This run uses the ASAP7 PDK with modified .lib files. The gates' delay, capacitance and power values were changed, so the results differ from those of the original ASAP7. The other PDK files (.lef, .gds, wire RC) are unchanged.

[src/rtl/output_axi_reader.sv]
// AXI4-Lite read-only slave that drains the output memory, one word per beat.
// Define OUTPUT_AXI_READER_ERR_EN to answer misaligned/out-of-range reads with SLVERR.
module output_axi_reader #(
    parameter int DATA_WIDTH     = 16,
    parameter int ADDR_WIDTH     = 12,
    parameter int AXI_ADDR_WIDTH = 32
) (
    input  logic                      clk,
    input  logic                      rst,
    input  logic [AXI_ADDR_WIDTH-1:0] s_axi_araddr,
    input  logic                      s_axi_arvalid,
    output logic                      s_axi_arready,
    output logic [2*DATA_WIDTH-1:0]   s_axi_rdata,
    output logic [1:0]                s_axi_rresp,
    output logic                      s_axi_rvalid,
    input  logic                      s_axi_rready,
    output logic                      mem_en,
    output logic [ADDR_WIDTH-2:0]     mem_addr,
    input  logic [2*DATA_WIDTH-1:0]   mem_dout,
    input  logic                      count_clr,
    output logic [ADDR_WIDTH-1:0]     rd_count
);

    localparam logic [1:0] RESP_OKAY   = 2'b00;
    localparam logic [1:0] RESP_SLVERR = 2'b10;

    typedef enum logic [1:0] {IDLE, MEM, CAP, RESP} state_t;

    state_t                    state_q, state_d;
    logic [ADDR_WIDTH-2:0]     waddr_q, waddr_d;
    logic [2*DATA_WIDTH-1:0]   rdata_q, rdata_d;
    logic [1:0]                rresp_q, rresp_d;
    logic [ADDR_WIDTH-1:0]     cnt_q, cnt_d;
    logic                      bad_addr;
    logic                      beat_ok;

`ifdef OUTPUT_AXI_READER_ERR_EN
    assign bad_addr = (|s_axi_araddr[1:0]) |
                      (|s_axi_araddr[AXI_ADDR_WIDTH-1:ADDR_WIDTH+1]);
`else
    // Byte lane and upper bits are don't-care: the address wraps over the memory.
    logic unused_addr_bits;
    assign unused_addr_bits = ^{s_axi_araddr[AXI_ADDR_WIDTH-1:ADDR_WIDTH+1],
                                s_axi_araddr[1:0]};
    assign bad_addr = 1'b0;
`endif

    always_comb begin
        state_d = state_q;
        waddr_d = waddr_q;
        rdata_d = rdata_q;
        rresp_d = rresp_q;
        unique case (state_q)
            IDLE: begin
                if (s_axi_arvalid) begin
                    waddr_d = s_axi_araddr[ADDR_WIDTH:2];
                    if (bad_addr) begin
                        rdata_d = '0;
                        rresp_d = RESP_SLVERR;
                        state_d = RESP;
                    end else begin
                        state_d = MEM;
                    end
                end
            end
            MEM: state_d = CAP;
            CAP: begin
                rdata_d = mem_dout;
                rresp_d = RESP_OKAY;
                state_d = RESP;
            end
            RESP: begin
                if (s_axi_rready) begin
                    state_d = IDLE;
                end
            end
            default: state_d = IDLE;
        endcase
    end

    // Clear wins over a same-cycle beat; the count sticks at all-ones.
    assign beat_ok = (state_q == RESP) && s_axi_rready && (rresp_q == RESP_OKAY);

    always_comb begin
        cnt_d = cnt_q;
        if (count_clr) begin
            cnt_d = '0;
        end else if (beat_ok && !(&cnt_q)) begin
            cnt_d = cnt_q + 1'b1;
        end
    end

    always_ff @(posedge clk) begin
        if (rst) begin
            state_q <= IDLE;
            waddr_q <= '0;
            rdata_q <= '0;
            rresp_q <= RESP_OKAY;
            cnt_q   <= '0;
        end else begin
            state_q <= state_d;
            waddr_q <= waddr_d;
            rdata_q <= rdata_d;
            rresp_q <= rresp_d;
            cnt_q   <= cnt_d;
        end
    end

    assign s_axi_arready = (state_q == IDLE) && !rst;
    assign s_axi_rvalid  = (state_q == RESP) && !rst;
    assign s_axi_rdata   = rdata_q;
    assign s_axi_rresp   = rresp_q;
    assign mem_en        = (state_q == MEM);
    assign mem_addr      = waddr_q;
    assign rd_count      = cnt_q;

endmodule

[config.mk]
export PLATFORM = asap7
export DESIGN_NAME = output_axi_reader
export DESIGN_NICKNAME = d
export VERILOG_FILES = /design/src/rtl/output_axi_reader.sv
export SDC_FILE = /design/constraint.sdc
export NUM_CORES = 1
export LEC_CHECK = 0
export ABC_AREA = 1
export BC_NLDM_LIB_FILES = /design/modified/asap7sc7p5t_AO_RVT_FF_nldm_211120.lib /design/modified/asap7sc7p5t_INVBUF_RVT_FF_nldm_220122.lib /design/modified/asap7sc7p5t_OA_RVT_FF_nldm_211120.lib /design/modified/asap7sc7p5t_SIMPLE_RVT_FF_nldm_211120.lib /design/modified/asap7sc7p5t_SEQ_RVT_FF_nldm_220123.lib
export BUFFER_PORTS_ARGS = -buffer_cell BUFx2_ASAP7_75t_R
export CORE_MARGIN = 3
export CORE_UTILIZATION = 35
export CORNER = BC
export DETAILED_ROUTE_END_ITERATION = 6
export SYNTH_ARGS = -nofsm -noshare
export SYNTH_HDL_FRONTEND = slang
export SYNTH_SLANG_ARGS = --single-unit
[constraint.sdc]
# times in ps, capacitances in fF
create_clock -name clk -period 310 [get_ports clk]
set_input_delay 62 -clock clk [delete_from_list [all_inputs] [get_ports clk]]
set_output_delay 62 -clock clk [all_outputs]
set_load 1 [all_outputs]
[asap7_excerpts/config.mk]
# Excerpt of asap7/config.mk
# A value set with ?= is a default, which the design's own settings replace.
export DONT_USE_CELLS          = *x1p*_ASAP7* *xp*_ASAP7*
export DONT_USE_CELLS          += SDF* ICG*
export PLACE_DENSITY ?= 0.60
export MIN_ROUTING_LAYER       ?= M2
export MIN_CLK_ROUTING_LAYER   ?= M4
export MAX_ROUTING_LAYER       ?= M7
[asap7_excerpts/tech.lef]
# Excerpt of asap7/lef/asap7_tech_1x_201209.lef
LAYER M2
  TYPE ROUTING ;
  DIRECTION HORIZONTAL ;
  WIDTH 0.018 ;
  PITCH 0.045 0.036 ;
END M2
LAYER M3
  TYPE ROUTING ;
  DIRECTION VERTICAL ;
  PITCH 0.036 ;
  WIDTH 0.018 ;
END M3
LAYER M4
  TYPE ROUTING ;
  DIRECTION HORIZONTAL ;
  PITCH 0.048 ;
  WIDTH 0.024 ;
END M4
LAYER M5
  TYPE ROUTING ;
  DIRECTION VERTICAL ;
  PITCH 0.048 ;
  WIDTH 0.024 ;
END M5
LAYER M6
  TYPE ROUTING ;
  DIRECTION HORIZONTAL ;
  PITCH 0.064 ;
  WIDTH 0.032 ;
END M6
LAYER M7
  TYPE ROUTING ;
  DIRECTION VERTICAL ;
  PITCH 0.064 ;
  WIDTH 0.032 ;
  TYPE ROUTING ;
  DIRECTION VERTICAL ;
END M7
# Excerpt of asap7/lef/asap7sc7p5t_28_R_1x_220121a.lef
SITE asap7sc7p5t
  CLASS CORE ;
  SIZE 0.054 BY 0.270 ;
END asap7sc7p5t
[asap7_excerpts/setRC.tcl]
# Excerpt of asap7/setRC.tcl
# kohm/um and fF/um, for estimates until the routed wires are extracted.
set_layer_rc -layer M2 -resistance 4.62311E-02 -capacitance 1.84542E-01
set_layer_rc -layer M3 -resistance 3.63251E-02 -capacitance 1.53955E-01
set_layer_rc -layer M4 -resistance 2.03083E-02 -capacitance 1.89434E-01
set_layer_rc -layer M5 -resistance 1.93005E-02 -capacitance 1.71593E-01
set_layer_rc -layer M6 -resistance 1.18619E-02 -capacitance 1.76146E-01
set_layer_rc -layer M7 -resistance 1.25311E-02 -capacitance 1.47030E-01
set_wire_rc -signal -resistance 3.23151E-02 -capacitance 1.73323E-01
set_wire_rc -clock -resistance 5.13971E-02 -capacitance 1.44549E-01
[asap7_excerpts/modified/cells.lib]
/* modified .lib (not the original values) */
/* Excerpt of the modified library that the flow read. Cells: for some kinds of gate, the type with
   the most total area after synthesis of run 1. Some cells of the worst setup path after synthesis
   of run 1 are included. Delay tables are given for some arcs of that path, cut to the rows and
   columns near its slews and loads. Further tables are examples, with their first few index points
   only. Units and nominal conditions, the same in each file, are given once. Other cells,
   attributes and tables are omitted. */
/* /design/modified/asap7sc7p5t_AO_RVT_FF_nldm_211120.lib (modified) */
library (asap7sc7p5t_AO_RVT_FF_nldm_211120) {
  delay_model : table_lookup;
  capacitive_load_unit (1,ff);
  leakage_power_unit : "1pW";
  time_unit : "1ps";
  voltage_unit : "1V";
  nom_voltage : 0.77;
  lu_table_template (delay_template_7x7_x1) {
    variable_1 : input_net_transition;
    variable_2 : total_output_net_capacitance;
  }
  cell (AOI21x1_ASAP7_75t_R) {
    area : 0.11664;
    leakage_power () {
      value : 63.0182;
    }
    pin (Y) {
      direction : output;
      function : "(!A1 * !B) + (!A2 * !B)";
      max_capacitance : 23.04;
      timing () {
        related_pin : "A1";
        timing_sense : negative_unate;
        timing_type : combinational;
        cell_rise (delay_template_7x7_x1) {
          index_1 ("5, 10");
          index_2 ("0.36, 0.72, 1.44");
          values ( \
            "4.89387, 5.74358, 7.36257", \
            "5.66485, 6.60946, 8.2565" \
          );
        }
      }
    }
    pin (A1) {
      direction : input;
      capacitance : 1.32658;
      rise_capacitance : 1.30891;
      fall_capacitance : 1.32658;
    }
    pin (A2) {
      direction : input;
      capacitance : 1.16605;
      rise_capacitance : 1.16506;
      fall_capacitance : 1.16605;
    }
    pin (B) {
      direction : input;
      capacitance : 1.32853;
      rise_capacitance : 1.32853;
      fall_capacitance : 1.32587;
    }
  }
}
/* /design/modified/asap7sc7p5t_INVBUF_RVT_FF_nldm_220122.lib (modified) */
library (asap7sc7p5t_INVBUF_RVT_FF_nldm_211120) {
  lu_table_template (delay_template_7x7_x1) {
    variable_1 : input_net_transition;
    variable_2 : total_output_net_capacitance;
  }
  cell (BUFx2_ASAP7_75t_R) {
    area : 0.0729;
    leakage_power () {
      value : 100.895;
    }
    pin (Y) {
      direction : output;
      function : "A";
      max_capacitance : 92.16;
    }
    pin (A) {
      direction : input;
      capacitance : 0.721303;
      rise_capacitance : 0.721303;
      fall_capacitance : 0.720883;
    }
  }
  cell (BUFx3_ASAP7_75t_R) {
    area : 0.08748;
    pin (Y) {
      direction : output;
      function : "A";
      max_capacitance : 92.16;
      timing () {
        related_pin : "A";
        timing_sense : positive_unate;
        timing_type : combinational;
        cell_fall (delay_template_7x7_x1) {
          index_1 ("5, 10");
          index_2 ("2.88, 5.76, 11.52");
          values ( \
            "14.1993, 16.9972, 21.9388", \
            "15.8628, 18.6537, 23.5973" \
          );
        }
      }
    }
    pin (A) {
      direction : input;
      capacitance : 0.866891;
      rise_capacitance : 0.866708;
      fall_capacitance : 0.866891;
    }
  }
  cell (INVx1_ASAP7_75t_R) {
    area : 0.04374;
    leakage_power () {
      value : 46.9673;
    }
    pin (Y) {
      direction : output;
      function : "!A";
      max_capacitance : 46.08;
      timing () {
        related_pin : "A";
        timing_sense : negative_unate;
        timing_type : combinational;
        cell_rise (delay_template_7x7_x1) {
          index_1 ("5, 10");
          index_2 ("0.72, 1.44, 2.88");
          values ( \
            "3.34624, 4.6186, 7.11009", \
            "4.2985, 5.70207, 8.18233" \
          );
        }
      }
    }
    pin (A) {
      direction : input;
      capacitance : 0.663205;
      rise_capacitance : 0.663168;
      fall_capacitance : 0.663205;
    }
  }
}
/* /design/modified/asap7sc7p5t_OA_RVT_FF_nldm_211120.lib (modified) */
library (asap7sc7p5t_OA_RVT_FF_nldm_211120) {
  lu_table_template (delay_template_7x7_x1) {
    variable_1 : input_net_transition;
    variable_2 : total_output_net_capacitance;
  }
  power_lut_template (power_template_7x7_x1) {
    variable_1 : input_transition_time;
    variable_2 : total_output_net_capacitance;
  }
  cell (OA211x2_ASAP7_75t_R) {
    area : 0.11664;
    leakage_power () {
      value : 99.9817;
    }
    pin (Y) {
      direction : output;
      function : "(A1 * B * C) + (A2 * B * C)";
      max_capacitance : 92.16;
      timing () {
        related_pin : "A1";
        timing_sense : positive_unate;
        timing_type : combinational;
        cell_rise (delay_template_7x7_x1) {
          index_1 ("5, 10");
          index_2 ("1.44, 2.88, 5.76");
          values ( \
            "21.4885, 24.6903, 29.9784", \
            "23.0644, 26.1599, 31.4735" \
          );
        }
      }
      internal_power () {
        related_pin : "C";
        when : "(!A1 * A2 * B)";
        rise_power (power_template_7x7_x1) {
          index_1 ("5, 10");
          index_2 ("1.44, 2.88");
          values ( \
            "0.275733, 0.282941", \
            "0.273176, 0.28014" \
          );
        }
      }
    }
    pin (A1) {
      direction : input;
      capacitance : 0.600694;
      rise_capacitance : 0.595669;
      fall_capacitance : 0.600694;
    }
    pin (A2) {
      direction : input;
      capacitance : 0.633165;
      rise_capacitance : 0.632774;
      fall_capacitance : 0.633165;
    }
    pin (B) {
      direction : input;
      capacitance : 0.485089;
      rise_capacitance : 0.485089;
      fall_capacitance : 0.477623;
    }
    pin (C) {
      direction : input;
      capacitance : 0.49646;
      rise_capacitance : 0.49646;
      fall_capacitance : 0.487448;
    }
  }
}
/* /design/modified/asap7sc7p5t_SIMPLE_RVT_FF_nldm_211120.lib (modified) */
library (asap7sc7p5t_SIMPLE_RVT_FF_nldm_250407) {
  lu_table_template (delay_template_7x7) {
    variable_1 : input_net_transition;
    variable_2 : total_output_net_capacitance;
  }
  power_lut_template (power_template_7x7) {
    variable_1 : input_transition_time;
    variable_2 : total_output_net_capacitance;
  }
  cell (NAND2x1_ASAP7_75t_R) {
    area : 0.08748;
    cell_leakage_power : 112.455;
    leakage_power () {
      value : 112.455;
    }
    pin (Y) {
      direction : output;
      function : "(!A) + (!B)";
      max_capacitance : 46.08;
      timing () {
        related_pin : "A";
        timing_sense : negative_unate;
        timing_type : combinational;
        cell_rise (delay_template_7x7) {
          index_1 ("5, 10, 20");
          index_2 ("0.72, 1.44");
          values ( \
            "4.88561, 6.14704", \
            "5.91821, 7.18717", \
            "7.74541, 9.25527" \
          );
        }
      }
      internal_power () {
        related_pin : "B";
        rise_power (power_template_7x7) {
          index_1 ("5, 10, 20");
          index_2 ("0.72, 1.44, 2.88");
          values ( \
            "0.253812, 0.277499, 0.299171", \
            "0.231492, 0.252042, 0.275945", \
            "0.223601, 0.235895, 0.252388" \
          );
        }
      }
    }
    pin (A) {
      direction : input;
      capacitance : 1.12214;
      rise_capacitance : 1.12214;
      fall_capacitance : 1.08712;
    }
    pin (B) {
      direction : input;
      capacitance : 1.12377;
      rise_capacitance : 1.1221;
      fall_capacitance : 1.12377;
    }
  }
  cell (NOR2x1_ASAP7_75t_R) {
    area : 0.08748;
    cell_leakage_power : 57.7999;
    leakage_power () {
      value : 57.7999;
    }
    pin (Y) {
      direction : output;
      function : "(!A * !B)";
      max_capacitance : 46.08;
      timing () {
        related_pin : "A";
        timing_sense : negative_unate;
        timing_type : combinational;
        cell_rise (delay_template_7x7) {
          index_1 ("5, 10");
          index_2 ("0.72, 1.44, 2.88");
          values ( \
            "5.56019, 7.10824, 10.136", \
            "6.55892, 8.15638, 11.1993" \
          );
        }
      }
    }
    pin (A) {
      direction : input;
      capacitance : 1.37269;
      rise_capacitance : 1.32647;
      fall_capacitance : 1.37269;
    }
    pin (B) {
      direction : input;
      capacitance : 1.39128;
      rise_capacitance : 1.39128;
      fall_capacitance : 1.38881;
    }
  }
  cell (OR3x1_ASAP7_75t_R) {
    area : 0.08748;
    cell_leakage_power : 91.7364;
    leakage_power () {
      value : 91.7364;
    }
    pin (Y) {
      direction : output;
      function : "(A) + (B) + (C)";
      max_capacitance : 46.08;
      timing () {
        related_pin : "C";
        timing_sense : positive_unate;
        timing_type : combinational;
        cell_fall (delay_template_7x7) {
          index_1 ("10, 20");
          index_2 ("0.72, 1.44");
          values ( \
            "15.0617, 16.935", \
            "16.3047, 18.1693" \
          );
        }
      }
    }
    pin (A) {
      direction : input;
      capacitance : 0.627547;
      rise_capacitance : 0.627547;
      fall_capacitance : 0.626368;
    }
    pin (B) {
      direction : input;
      capacitance : 0.58866;
      rise_capacitance : 0.577402;
      fall_capacitance : 0.58866;
    }
    pin (C) {
      direction : input;
      capacitance : 0.620417;
      rise_capacitance : 0.607836;
      fall_capacitance : 0.620417;
    }
  }
  cell (TIELOx1_ASAP7_75t_R) {
    area : 0.04374;
    cell_leakage_power : 1.10459;
    leakage_power () {
      value : 1.10459;
    }
    pin (L) {
      direction : output;
      function : "0";
    }
  }
  cell (XOR2x2_ASAP7_75t_R) {
    area : 0.16038;
    cell_leakage_power : 220.808;
    leakage_power () {
      value : 220.808;
    }
    pin (Y) {
      direction : output;
      function : "(A * !B) + (!A * B)";
      max_capacitance : 92.16;
      timing () {
        related_pin : "A";
        timing_sense : non_unate;
        timing_type : combinational;
        cell_rise (delay_template_7x7) {
          index_1 ("5, 10");
          index_2 ("1.44, 2.88, 5.76");
          values ( \
            "14.0825, 15.6586, 18.3416", \
            "14.9771, 16.5557, 19.2381" \
          );
        }
      }
    }
    pin (A) {
      direction : input;
      capacitance : 1.23482;
      rise_capacitance : 1.13921;
      fall_capacitance : 1.23482;
    }
    pin (B) {
      direction : input;
      capacitance : 1.34136;
      rise_capacitance : 1.34136;
      fall_capacitance : 1.33325;
    }
  }
}
/* /design/modified/asap7sc7p5t_SEQ_RVT_FF_nldm_220123.lib (modified) */
library (asap7sc7p5t_SEQ_RVT_FF_nldm_220123) {
  lu_table_template (delay_template_7x7) {
    variable_1 : input_net_transition;
    variable_2 : total_output_net_capacitance;
  }
  power_lut_template (passive_power_template_7x1) {
    variable_1 : input_transition_time;
  }
  cell (DFFHQNx1_ASAP7_75t_R) {
    area : 0.2916;
    leakage_power () {
      value : 128.093;
    }
    pin (QN) {
      direction : output;
      function : "IQN";
      max_capacitance : 46.08;
      timing () {
        related_pin : "CLK";
        timing_sense : non_unate;
        timing_type : rising_edge;
        cell_rise (delay_template_7x7) {
          index_1 ("5, 10");
          index_2 ("0.72, 1.44, 2.88");
          values ( \
            "39.1557, 43.02, 49.3382", \
            "40.9802, 44.7984, 51.1238" \
          );
        }
      }
    }
    pin (CLK) {
      direction : input;
      capacitance : 0.52723;
      rise_capacitance : 0.522623;
      fall_capacitance : 0.52723;
      internal_power () {
        when : "(!D * !QN)";
        fall_power (passive_power_template_7x1) {
          index_1 ("5, 10");
          values ( \
            "0.883225, 0.876096" \
          );
        }
      }
    }
    pin (D) {
      direction : input;
      capacitance : 0.627563;
      rise_capacitance : 0.627563;
      fall_capacitance : 0.625449;
    }
    ff (IQN,IQNN) {
      clocked_on : "CLK";
      next_state : "!D";
    }
  }
}
# results with the modified .lib
-- Word level (Yosys, flattened, before mapping)
Cells that the tools add are included.
Widths: inputs -> output; s select.
- bits in registers: 57
- bits in latches: 0
- RAM bits: 0
- bits in read-only memories: 0
- output and inout port bits: 60
- memories: 0
- add/sub/neg operators: 1
- multiply operators: 0
- div/mod/pow operators: 0
- magnitude comparators: 0
- eq/ne operators: 5
- shift-type cells: 0
- muxes and demuxes: 3
- bitwise gates (word level): 0
- reduce and logical (&&, ||, !) cells: 11
- operators by type and width (kind ; number):
    $add 12x1->12 const B ; 1
    $reduce_and 12->1 ; 1
    $pmux 2 s4 ; 1
    $eq 2x2->1 const B ; 2
    $logic_and 1x1->1 ; 4
    $mux 2 ; 2
    $ne 2x2->1 const B ; 2
    $reduce_and 2->1 ; 2
    $eq 2x1->1 const B ; 1
    $logic_not 1->1 ; 2
    $logic_not 2->1 ; 1
    $reduce_or 2->1 ; 1

-- Logic depth before layout (Yosys ltp)
Gate-level depths: netlist of run 1.
- word-level depth: 3
- mapped depth: 8

-- Worst setup path before layout of run 1
Ideal clock, no wire load.
- path kind: input to output
- start point: in rst
- end point: out s_axi_rvalid
- arrival: 98.3 ps
- data required time: 248.0 ps
- setup slack: 149.7 ps
- stages on the path: 3
- buffers on the path: 1
- path through: BUFx3 > OR3x1 > INVx1
- cells in the longest elaborated chain, start to end: 2
- RTL lines (item ; RTL line ; text):
    from (decl) ; 9 ; input logic rst,
    $logic_not 1->1 ; 110 ; assign s_axi_rvalid = (state_q == RESP) && !rst;
    $logic_and 1x1->1 ; 110 ;
    to (decl) ; 15 ; output logic s_axi_rvalid,
Every way passes these cells.

-- Worst setup path in the final report of run 1
- start point: reg state_q[0]
- end point: out mem_en
- cells in the longest elaborated chain, start to end: 1
- RTL lines (item ; RTL line ; text):
    from (decl) ; 29 ; state_t state_q, state_d;
    from (signal assigned) ; 101 ; state_q <= state_d;
    $eq 2x1->1 ; 113 ; assign mem_en = (state_q == MEM);
    to (decl) ; 17 ; output logic mem_en,
Every way passes these cells.

-- Cells and area after synthesis of run 1, for the excerpt's cell types
- instances and area (cell type ; number ; area of all instances (um^2)):
    DFFHQNx1 ; 57 ; 16.621
    NAND2x1 ; 65 ; 5.686
    OA211x2 ; 32 ; 3.732
    INVx1 ; 66 ; 2.887
    AOI21x1 ; 22 ; 2.566
    NOR2x1 ; 12 ; 1.050
    XOR2x2 ; 5 ; 0.802
    BUFx2 ; 8 ; 0.583
    BUFx3 ; 2 ; 0.175
    OR3x1 ; 2 ; 0.175
    TIELOx1 ; 1 ; 0.044
    other types (13) ; 43 ; 5.482
    all cells ; 315 ; 39.803

-- Cell delays on the worst setup path before layout of run 1
Ideal clock, no wire load.
- path kind: input to output
- input arrival: 62.0 ps
- arcs (cell type ; pins ; edge in and out ; input slew (ps) ; fanout ; output load (fF) ; arc delay (ps) ; output arrival (ps)):
    BUFx3 ; A->Y ; fall->fall ; 0.0 ; 7 ; 7.13 ; 16.5 ; 78.5
    OR3x1 ; C->Y ; fall->fall ; 15.4 ; 1 ; 0.66 ; 15.6 ; 94.1
    INVx1 ; A->Y ; fall->rise ; 6.7 ; 1 ; 1.00 ; 4.2 ; 98.3
- arrival: 98.3 ps
- data required time: 248.0 ps
- setup slack: 149.7 ps

# results with the modified .lib
==> flow_metrics.tcl, run 1 <==
set metrics [dict create \
    fin_crit_ps 218.0 \
    most-common-layout-cells "BUFx2, INVx1, NAND2x1" \
    grt_pass1_wl_um 1475 \
    drt-pass1-iter-count 2 \
    r2r_cells 3 \
    die_h_um 16.66 \
    start_kind "flop" \
    synth_area_leaders "DFFHQNx1, NAND2x1, OA211x2" \
    finalHoldViolCount 0 \
    area_growth_pct 25.72 \
    r2r_end "s_axi_rdata[28]" \
    gp_congestion 0.5079 \
    via_count 2815 \
    status "complete, no violations" \
    cts_tree "done" \
    swShare 0.2560 \
    finalCritPeriodShare 0.7031 \
    clk_latency_ps 48 \
    power.internal_uw 544.5 \
    fillers 620 \
    synth_top_area_frac 0.4176 \
    die_x_um 16.66 \
    seq_area_frac_synth 0.4176 \
    n_antenna_cell 0 \
    post-cts-setup-buffer-count 0 \
    critPathKind "reg2out" \
    core.rowCount 38 \
    setup_violations 0 \
    grt_max_degree 65 \
    dp_hpwl_um 787.9 \
    p_switching_uw 187.3 \
    wl_per_cell_um 1.962 \
    leakagePower_uw 0.03195 \
    synth_top_area_cell "DFFHQNx1" \
    rrSetupSlack_ps 103 \
    syn-instance-count 315 \
    drc_errors 0 \
    maxCapViolations 0 \
    holdPathEnd "mem_addr[7]" \
    drive_gt1_frac 0.4100 \
    ys_ff_latch 57 \
    start_util 0.3647 \
    setup_tns_ps 0 \
    numCtsBuffers 9 \
    io_pins 129 \
    hold_depth 3 \
    worstMarginPinSlew_ps 200.1 \
    routed_via_density 5.653 \
    cts-root-buf "BUFx4" \
    grt_pass1_vias 2731 \
    clk_pin_slew_ps 16 \
    fin_nets 486 \
    clkPwrFrac 0.289 \
    clock_skew_ps 2.910 \
    port_buffers 105 \
    core_um2 109.1 \
    p_comb_frac 0.176 \
    drt_iter0_markers 87 \
    maxSlewViolCount 0 \
    clock-sinks 57 \
    worst_ep_arrival_time_ps 156 \
    clk_path_buf_depth 2 \
    dp_slack_ps 117.1 \
    max_slew_margin 0.3746 \
    wl_um 977 \
    setup_slack_ps 92.02 \
    p_seq_frac 0.536 \
    grt_use_total 0.04279 \
    ant_nets 0 \
    power_density_nw_per_um2 14620 \
    die_area_um2 277.7 \
    fmax_mhz 4588 \
    critPathMaxFanout 5 \
    crit_required_ps 248 \
    irDropWorstVdd_uv 5220 \
    avgSynthCellArea_um2 0.1264 \
    cts_hold_buf 0 \
    rsz0062_at_grt "no" \
    mostFrequentLayoutCell "BUFx2" \
    ctsResizeCount 0 \
    crit_path_end_kind "primary output" \
    hold_path.class "in2reg" \
    yosysWarningCount 1 \
    grt-ovfl-total 0 \
    hp-start "s_axi_araddr[9]" \
    r2r_start "state_q[1]" \
    synth_cell_types 24 \
    netlist_area_um2 39.80 \
    htree_levels 3 \
]
cell usage after synthesis:
cell type	n
OR3x1	2
BUFx6f	3
AOI21x1	22
DFFHQNx1	57
NAND2x1	65
INVx4	1
INVx2	8
BUFx4f	1
AO21x1	1
AO221x1	1
OA211x2	32
NAND3x1	9
BUFx2	8
BUFx3	2
OAI21x1	10
NAND3x2	2
INVx1	66
NOR2x2	2
NAND2x2	3
OA21x2	1
BUFx5	1
NOR2x1	12
TIELOx1	1
XOR2x2	5
how the worst max path moves through the flow:
| stage | startpoint | to | slack [ps] |
|---|---|---|---|
| after global placement | state_q[1] | s_axi_rdata[28] | 117 |
| after global routing | state_q[0] | mem_en | 84 |
| after CTS | state_q[0] | mem_en | 90 |
| after detailed placement | state_q[1] | s_axi_rdata[28] | 117 |
| after floorplan | rst | s_axi_rvalid | 150 |
| final | state_q[0] | mem_en | 92 |
area by class of cell:
class                   instances  area (um2)  share of cell area
multi-input cells             167       18.27              0.3651
flip-flops and latches         57       16.62              0.3322
repair buffers                105       7.655              0.1530
inverters                      75       3.441             0.06876
well taps                      76       2.216             0.04429
clock buffers                  13       1.589             0.03176
clock inverters                 3      0.1604            0.003205
tie cells                       2     0.08748            0.001748
sequential cells by signal (all words and copies together), names as in the netlist:
| signal | flops |
|---|---|
| state_q | 2 |
| rd_count | 12 |
| mem_addr | 11 |
| s_axi_rdata | 32 |
cell families after synthesis:
family | synth area share
other | 0.001099
XOR/XNOR | 0.02015
AO/OA/AOI/OAI | 0.1960
flip-flops | 0.4176
AND/OR/NAND/NOR | 0.2429
buffers and inverters | 0.1223
layer usage:
layer  global-route usage  routed length (um)
M6                      0                   0
M2                0.07032                 320
M3                0.06683                 369
M4                0.04616                 175
M5                0.03289                 111
M7                      0                   0
stage by stage:
stage	instance area, um2	hold WS [ps]	utilization	cells	total power, uW
2_1_floorplan	39.85	38.48	-	316	492.2
4_1_cts	50.04	24.16	0.4585	498	738.4
3_3_place_gp	48.29	39.32	0.4424	482	532.1
5_1_grt	50.04	22.69	0.4585	498	756.1
3_5_place_dp	48.29	39.47	0.4424	482	532.6
6_report	50.04	25.52	0.4585	498	731.8
worst max-delay path, cell delays in order (launching register included):
cell and delay (ps):
DFFHQNx1 64, INVx1 17, NAND2x1 8, INVx1 4, BUFx2 14
power groups by stage:
stage	clock [uW]	sequential, uW	combinational, uW
floorplan	0	402	90.1
global placement	0	404	129
detailed placement	0	403	129
CTS	216	392	130
global route	226	393	137
finish	211	392	129
(Power assumes the default switching activity.)
==> run 2: changes to the inputs <==
--- a/config.mk
+++ b/config.mk
@@ -5,13 +5,14 @@
 export SDC_FILE = /design/constraint.sdc
 export NUM_CORES = 1
 export LEC_CHECK = 0
-export ABC_AREA = 1
+export ABC_AREA = 0
 export BC_NLDM_LIB_FILES = /design/modified/asap7sc7p5t_AO_RVT_FF_nldm_211120.lib /design/modified/asap7sc7p5t_INVBUF_RVT_FF_nldm_220122.lib /design/modified/asap7sc7p5t_OA_RVT_FF_nldm_211120.lib /design/modified/asap7sc7p5t_SIMPLE_RVT_FF_nldm_211120.lib /design/modified/asap7sc7p5t_SEQ_RVT_FF_nldm_220123.lib
 export BUFFER_PORTS_ARGS = -buffer_cell BUFx2_ASAP7_75t_R
 export CORE_MARGIN = 3
 export CORE_UTILIZATION = 35
 export CORNER = BC
 export DETAILED_ROUTE_END_ITERATION = 6
+export PLACE_DENSITY = 0.65
 export SYNTH_ARGS = -nofsm -noshare
 export SYNTH_HDL_FRONTEND = slang
 export SYNTH_SLANG_ARGS = --single-unit
==> constraint.sdc (replaced) <==
# times in ps, capacitances in fF
create_clock -name clk -period 200 [get_ports clk]
set_input_delay 40 -clock clk [delete_from_list [all_inputs] [get_ports clk]]
set_output_delay 40 -clock clk [all_outputs]
set_load 1 [all_outputs]
# results with the modified .lib
==> flow_metrics.tcl, run 2 <==
set metrics [dict create \
    multi_input_area_um2 15.43 \
    yosysMostFrequentCell "INVx1" \
    synth_cell_types 27 \
    yosysWarningCount 1 \
    grt-ovfl-total 0 \
    start_kind "flop" \
    setup_violations 0 \
    start_util 0.3687 \
    io_pins 129 \
    synth_area_leaders "DFFHQNx1, OA211x2, AO21x1" \
    async_reset_ff_frac 0 \
    die_h_um 16.17 \
    rsz0062_at_grt "yes" \
    clock_skew_ps 4.099 \
    clk_pin_slew_ps 25 \
    hold_path.class "in2reg" \
    fin_cells 473 \
    final_cell_area_um2 47.06 \
    r2r_start "state_q[0]" \
    via_count 2988 \
    r2r_cells 5 \
    cts_tree "done" \
    irDropWorstVdd_uv 5652 \
    worst_ep_arrival_time_ps 160 \
    wl_um 1057 \
    critPathKind "reg2out" \
    synth_top_area_frac 0.4593 \
    grt_pass1_wl_um 1567 \
    regArea_um2 16.64 \
    die_area_um2 261.4 \
    fin_crit_ps 199.9 \
    crit_required_ps 160 \
    crit_path_end_kind "primary output" \
    synth_top_area_cell "DFFHQNx1" \
    rrSetupSlack_ps 15 \
    fmax_mhz 5003 \
    finalCritPeriodShare 0.9994 \
    clk_latency_ps 49 \
    dp_cells 454 \
    clkPwrFrac 0.251 \
    maxSlewViolCount 0 \
    r2r_end "s_axi_rdata[12]" \
    seq_area_frac_synth 0.4593 \
    cp-endpoint "s_axi_rvalid" \
    core.rowCount 36 \
    fillers 549 \
    p_seq_frac 0.537 \
    grt_max_degree 29 \
    largest_reg_flops 32 \
    finalHoldViolCount 0 \
    wl_per_cell_um 2.235 \
    synth-main-ff-cell "DFFHQNx1" \
    status "complete, no violations" \
    worstMarginPinSlew_ps 103.9 \
    core_um2 98.15 \
    power_density_nw_per_um2 23250 \
    max_slew_margin 0.6753 \
    grt_use_total 0.04765 \
    die_x_um 16.17 \
    setup.worst_path.start "state_q[0]" \
    leakagePower_uw 0.02905 \
    critPathMaxFanout 4 \
    p_switching_uw 302.1 \
    placed_cell_area_um2 45.45 \
    drc_errors 0 \
    dp_hpwl_um 847.8 \
    ant_nets 0 \
    ys_ff_latch 57 \
    cts-root-buf "BUFx2" \
    drive_gt1_frac 0.4863 \
    numCtsBuffers 9 \
    most-common-layout-cells "BUFx2, INVx1, DFFHQNx1" \
    grt_pass1_vias 2883 \
    netlist_area_um2 36.19 \
    routed-wl-m3_um 391 \
    htree_levels 3 \
    mostFrequentLayoutCell "BUFx2" \
    routed_via_density 6.317 \
    maxCapViolations 0 \
    wl_m2_um 339 \
    gp_congestion 0.5298 \
    hold_ws_ps 6.532 \
    post-route-util 0.4795 \
    avgSynthCellArea_um2 0.1261 \
    syn-instance-count 287 \
    port_buffers 105 \
    synthTopCellsByCount "INVx1, DFFHQNx1, OA211x2, AO21x1, BUFx2" \
    p_comb_frac 0.211 \
    drt_iter0_markers 110 \
    fin_nets 465 \
    n_antenna_cell 0 \
    power.internal_uw 792.2 \
    swShare 0.2760 \
    clock-sinks 57 \
    wl_m4_um 236 \
    clk_path_buf_depth 2 \
    drt-pass1-iter-count 4 \
    area_growth_pct 30.05 \
]
==> run 2: worst max-delay path: stages (launching register included) <==
cell and delay, ps:
DFFHQNx2 61, BUFx3 20, OR3x1 14, INVx1 4, BUFx3 12
==> run 2: what timing repair did <==
item | 4_1_cts | 5_1_grt
hold buffers | 0 | 0
pin swaps | 1 | 0
cloned | 0 | 0
setup endpoints to repair | 1 | 2
setup buffers | 3 | 0
resized for setup | 2 | 1
==> run 2: power groups by stage <==
stage,registers [uW],logic (uW),clock network (uW)
2_1_floorplan,608,161,0
3_3_place_gp,609,228,0
3_5_place_dp,609,229,0
4_1_cts,588,233,279
5_1_grt,590,243,291
6_report,588,231,275
==> run 2: through the flow <==
stage | setup WS [ps] | TNS (ps) | power [uW]
after global routing | -8.488 | -11.31 | 1125
after CTS | -2.100 | -2.100 | 1100
after floorplan | 36.72 | 0 | 769.3
after global placement | 15.51 | 0 | 836.8
final | 0.1286 | 0 | 1094
after detailed placement | 15.50 | 0 | 838.3
==> run 2: per-layer routing <==
layer,vias to the layer above,track usage
M7,-,0
M6,0,0
M5,2,0.02708
M4,65,0.05988
M3,192,0.07261
M2,1538,0.08161
M1,1191,-
==> run 2: worst min-delay path by stage <==
stage / startpoint / cells past startpoint / to / slack, ps
2_1_floorplan: rd_count[11] / 1 / rd_count[11] / 45
3_3_place_gp: rd_count[11] / 1 / rd_count[11] / 47
3_5_place_dp: rd_count[11] / 1 / rd_count[11] / 48
4_1_cts: count_clr / 3 / rd_count[6] / 5
5_1_grt: count_clr / 3 / rd_count[6] / 4
6_report: count_clr / 3 / rd_count[6] / 7
==> run 2: kinds of logic (layout without fill, tap and decap cells) <==
logic type             count (synthesis)  count (layout)  synth area share
buffers and inverters                 80             193            0.1132
AND/OR/NAND/NOR                       53              53            0.1430
AO/OA/AOI/OAI                         96              96            0.2832
other                                  1               2          0.001209
flip-flops                            57              57            0.4593
==> run 2: final cells by class <==
class                           count  area share
Multi-Input combinational cell    149      0.3278
Tie cell                            2    0.001859
Sequential cell                    57      0.3535
Clock buffer                       10     0.01704
Tap cell                           72     0.04461
Inverter                           61     0.05700
Clock inverter                      6     0.01084
Timing Repair Buffer              116      0.1874
==> run 3: changes to the inputs <==
==> constraint.sdc (replaced) <==
# times in ps, capacitances in fF
create_clock -name clk -period 200 [get_ports clk]
set_input_delay 40 -clock clk [delete_from_list [all_inputs] [get_ports clk]]
set_output_delay 40 -clock clk [all_outputs]
set_load 5 [all_outputs]
# results with the modified .lib
==> flow_metrics.tcl, run 3 (same netlist as run 2, synthesis figures left out) <==
set metrics [dict create \
    status "complete, but fails checks" \
    violations "negative setup slack" \
    grt_pass1_wl_um 1557 \
    clk_path_buf_depth 2 \
    most-common-layout-cells "BUFx2, INVx1, DFFHQNx1" \
    power.internal_uw 852.8 \
    maxCapViolations 0 \
    power_density_nw_per_um2 24820 \
    area_growth_pct 31.63 \
    cts-root-buf "BUFx2" \
    critPathKind "reg2out" \
    grt_pass1_vias 2836 \
    fin_nets 467 \
    setup_slack_ps -4.187 \
    critPathMaxStageDelay_ps 60 \
    p_switching_uw 329.3 \
    die_area_um2 261.4 \
    grt_use_total 0.04794 \
    drt_iter0_markers 127 \
    core.rowCount 36 \
    crit_path_end_kind "primary output" \
    core_um2 98.15 \
    dp_hpwl_um 838.5 \
    start_kind "flop" \
    cts_hold_buf 0 \
    grt_max_degree 29 \
    crit_required_ps 160 \
    drc_errors 0 \
    irDropWorstVdd_uv 4689 \
    n_antenna_cell 0 \
    clock_skew_ps 3.596 \
    clk_latency_ps 48 \
    setup_violations 1 \
    wl_um 1053 \
    hold_ws_ps 7.587 \
    io_pins 129 \
    critPathSlowestCell "DFFHQNx2" \
    critPathMaxFanout 4 \
    die_x_um 16.17 \
    maxSlewViolCount 0 \
    timing.critical_path.buf_inv 3 \
    largest_reg_flops 32 \
    gp_congestion 0.5305 \
    routed_via_density 6.213 \
    leakagePower_uw 0.02976 \
    port_buffers 105 \
    ant_nets 0 \
    p_seq_frac 0.497 \
    finalHoldViolCount 0 \
    cp_top_family "flip-flops" \
    clock-sinks 57 \
    crit_chain "BUFx3, OR3x1, INVx1, BUFx6f" \
    hold_path.class "in2reg" \
    drt-pass1-iter-count 4 \
    drive_gt1_frac 0.4925 \
    worst_ep_arrival_time_ps 164 \
    worstMarginPinSlew_ps 105.0 \
    numCtsBuffers 9 \
    swShare 0.2785 \
    rsz0062_at_grt "yes" \
    start_util 0.3687 \
    fillers 514 \
    grt-ovfl-total 0 \
    die_h_um 16.17 \
    clk_pin_slew_ps 23 \
    total_power_uw 1182 \
    p_comb_frac 0.238 \
    fin_crit_ps 204.2 \
    finalCritPeriodShare 1.021 \
    wl_per_cell_um 2.222 \
    cts_tree "done" \
    max_slew_margin 0.6719 \
    fmax_mhz 4897 \
    clkPwrFrac 0.265 \
    htree_levels 3 \
    via_count 2945 \
    mostFrequentLayoutCell "BUFx2" \
]
==> run 3: cell count changes in the layout (fill, tap and decap cells not counted), moves of 2 or more <==
cell	before	now
BUFx3	10	12
BUFx6f	4	7
BUFx8	0	3
INVx5	3	0
==> run 3: worst paths after layout <==
| check | startpoint | to | slack (ps) | depth (start not counted) |
|---|---|---|---|---|
| max | state_q[0] | s_axi_rvalid | -4 | 4 |
| min | count_clr | rd_count[11] | 8 | 3 |
| max reg2reg | state_q[0] | rd_count[10] | 8 | 7 |
| min reg2reg | rd_count[11] | rd_count[11] | 47 | 1 |
==> run 3: metrics by stage <==
step           instance area [um2]  utilization  instances  setup TNS (ps)  worst slack [ps]
6_report                     47.63       0.4853        474          -4.187            -4.187
3_5_place_dp                 45.45       0.4630        454               0             15.93
2_1_floorplan                36.23            -        288               0             31.05
3_3_place_gp                 45.45       0.4630        454               0             15.50
5_1_grt                      47.63       0.4853        474          -18.60            -12.13
4_1_cts                      47.52       0.4841        473          -6.348            -5.686
==> run 3: final cells by class <==
cell class	instances	area [um2]	share of cell area
Tie cell	2	0.08748	0.001837
Tap cell	72	2.100	0.04408
Inverter	61	2.683	0.05632
Sequential cell	57	16.65	0.3496
Clock buffer	15	1.618	0.03398
Timing Repair Buffer	118	9.069	0.1904
Multi-Input combinational cell	149	15.43	0.3238
==> run 3: what timing repair did <==
action                     4_1_cts  5_1_grt
setup endpoints to repair        3        4
pin swaps                        1        0
gates cloned                     0        0
setup buffers                    4        1
resized for setup                4        2
==> run 3: metal layers <==
metal / GRT usage / wire length [um] / up-vias
M3: 0.07487 / 401 / 190
M4: 0.05869 / 232 / 56
M6: 0 / 0 / 0
M2: 0.08447 / 344 / 1505
M7: 0 / 0 / -
M1: - / - / 1194
M5: 0.02362 / 75 / 0
==> run 3: power groups by stage <==
stage	Clock, uW	Combinational [uW]	Sequential [uW]
floorplan	0	209	608
global placement	0	276	609
detailed placement	0	278	609
CTS	317	283	588
global route	332	294	590
finish	313	281	588
==> run 3: worst register-to-register path, stage by stage, from the launching register on <==
cell	delay, ps
DFFHQNx2	60
BUFx3	20
BUFx3	13
BUFx3	13
OR2x2	13
OR3x2	22
OR4x1	23
OA211x2	26
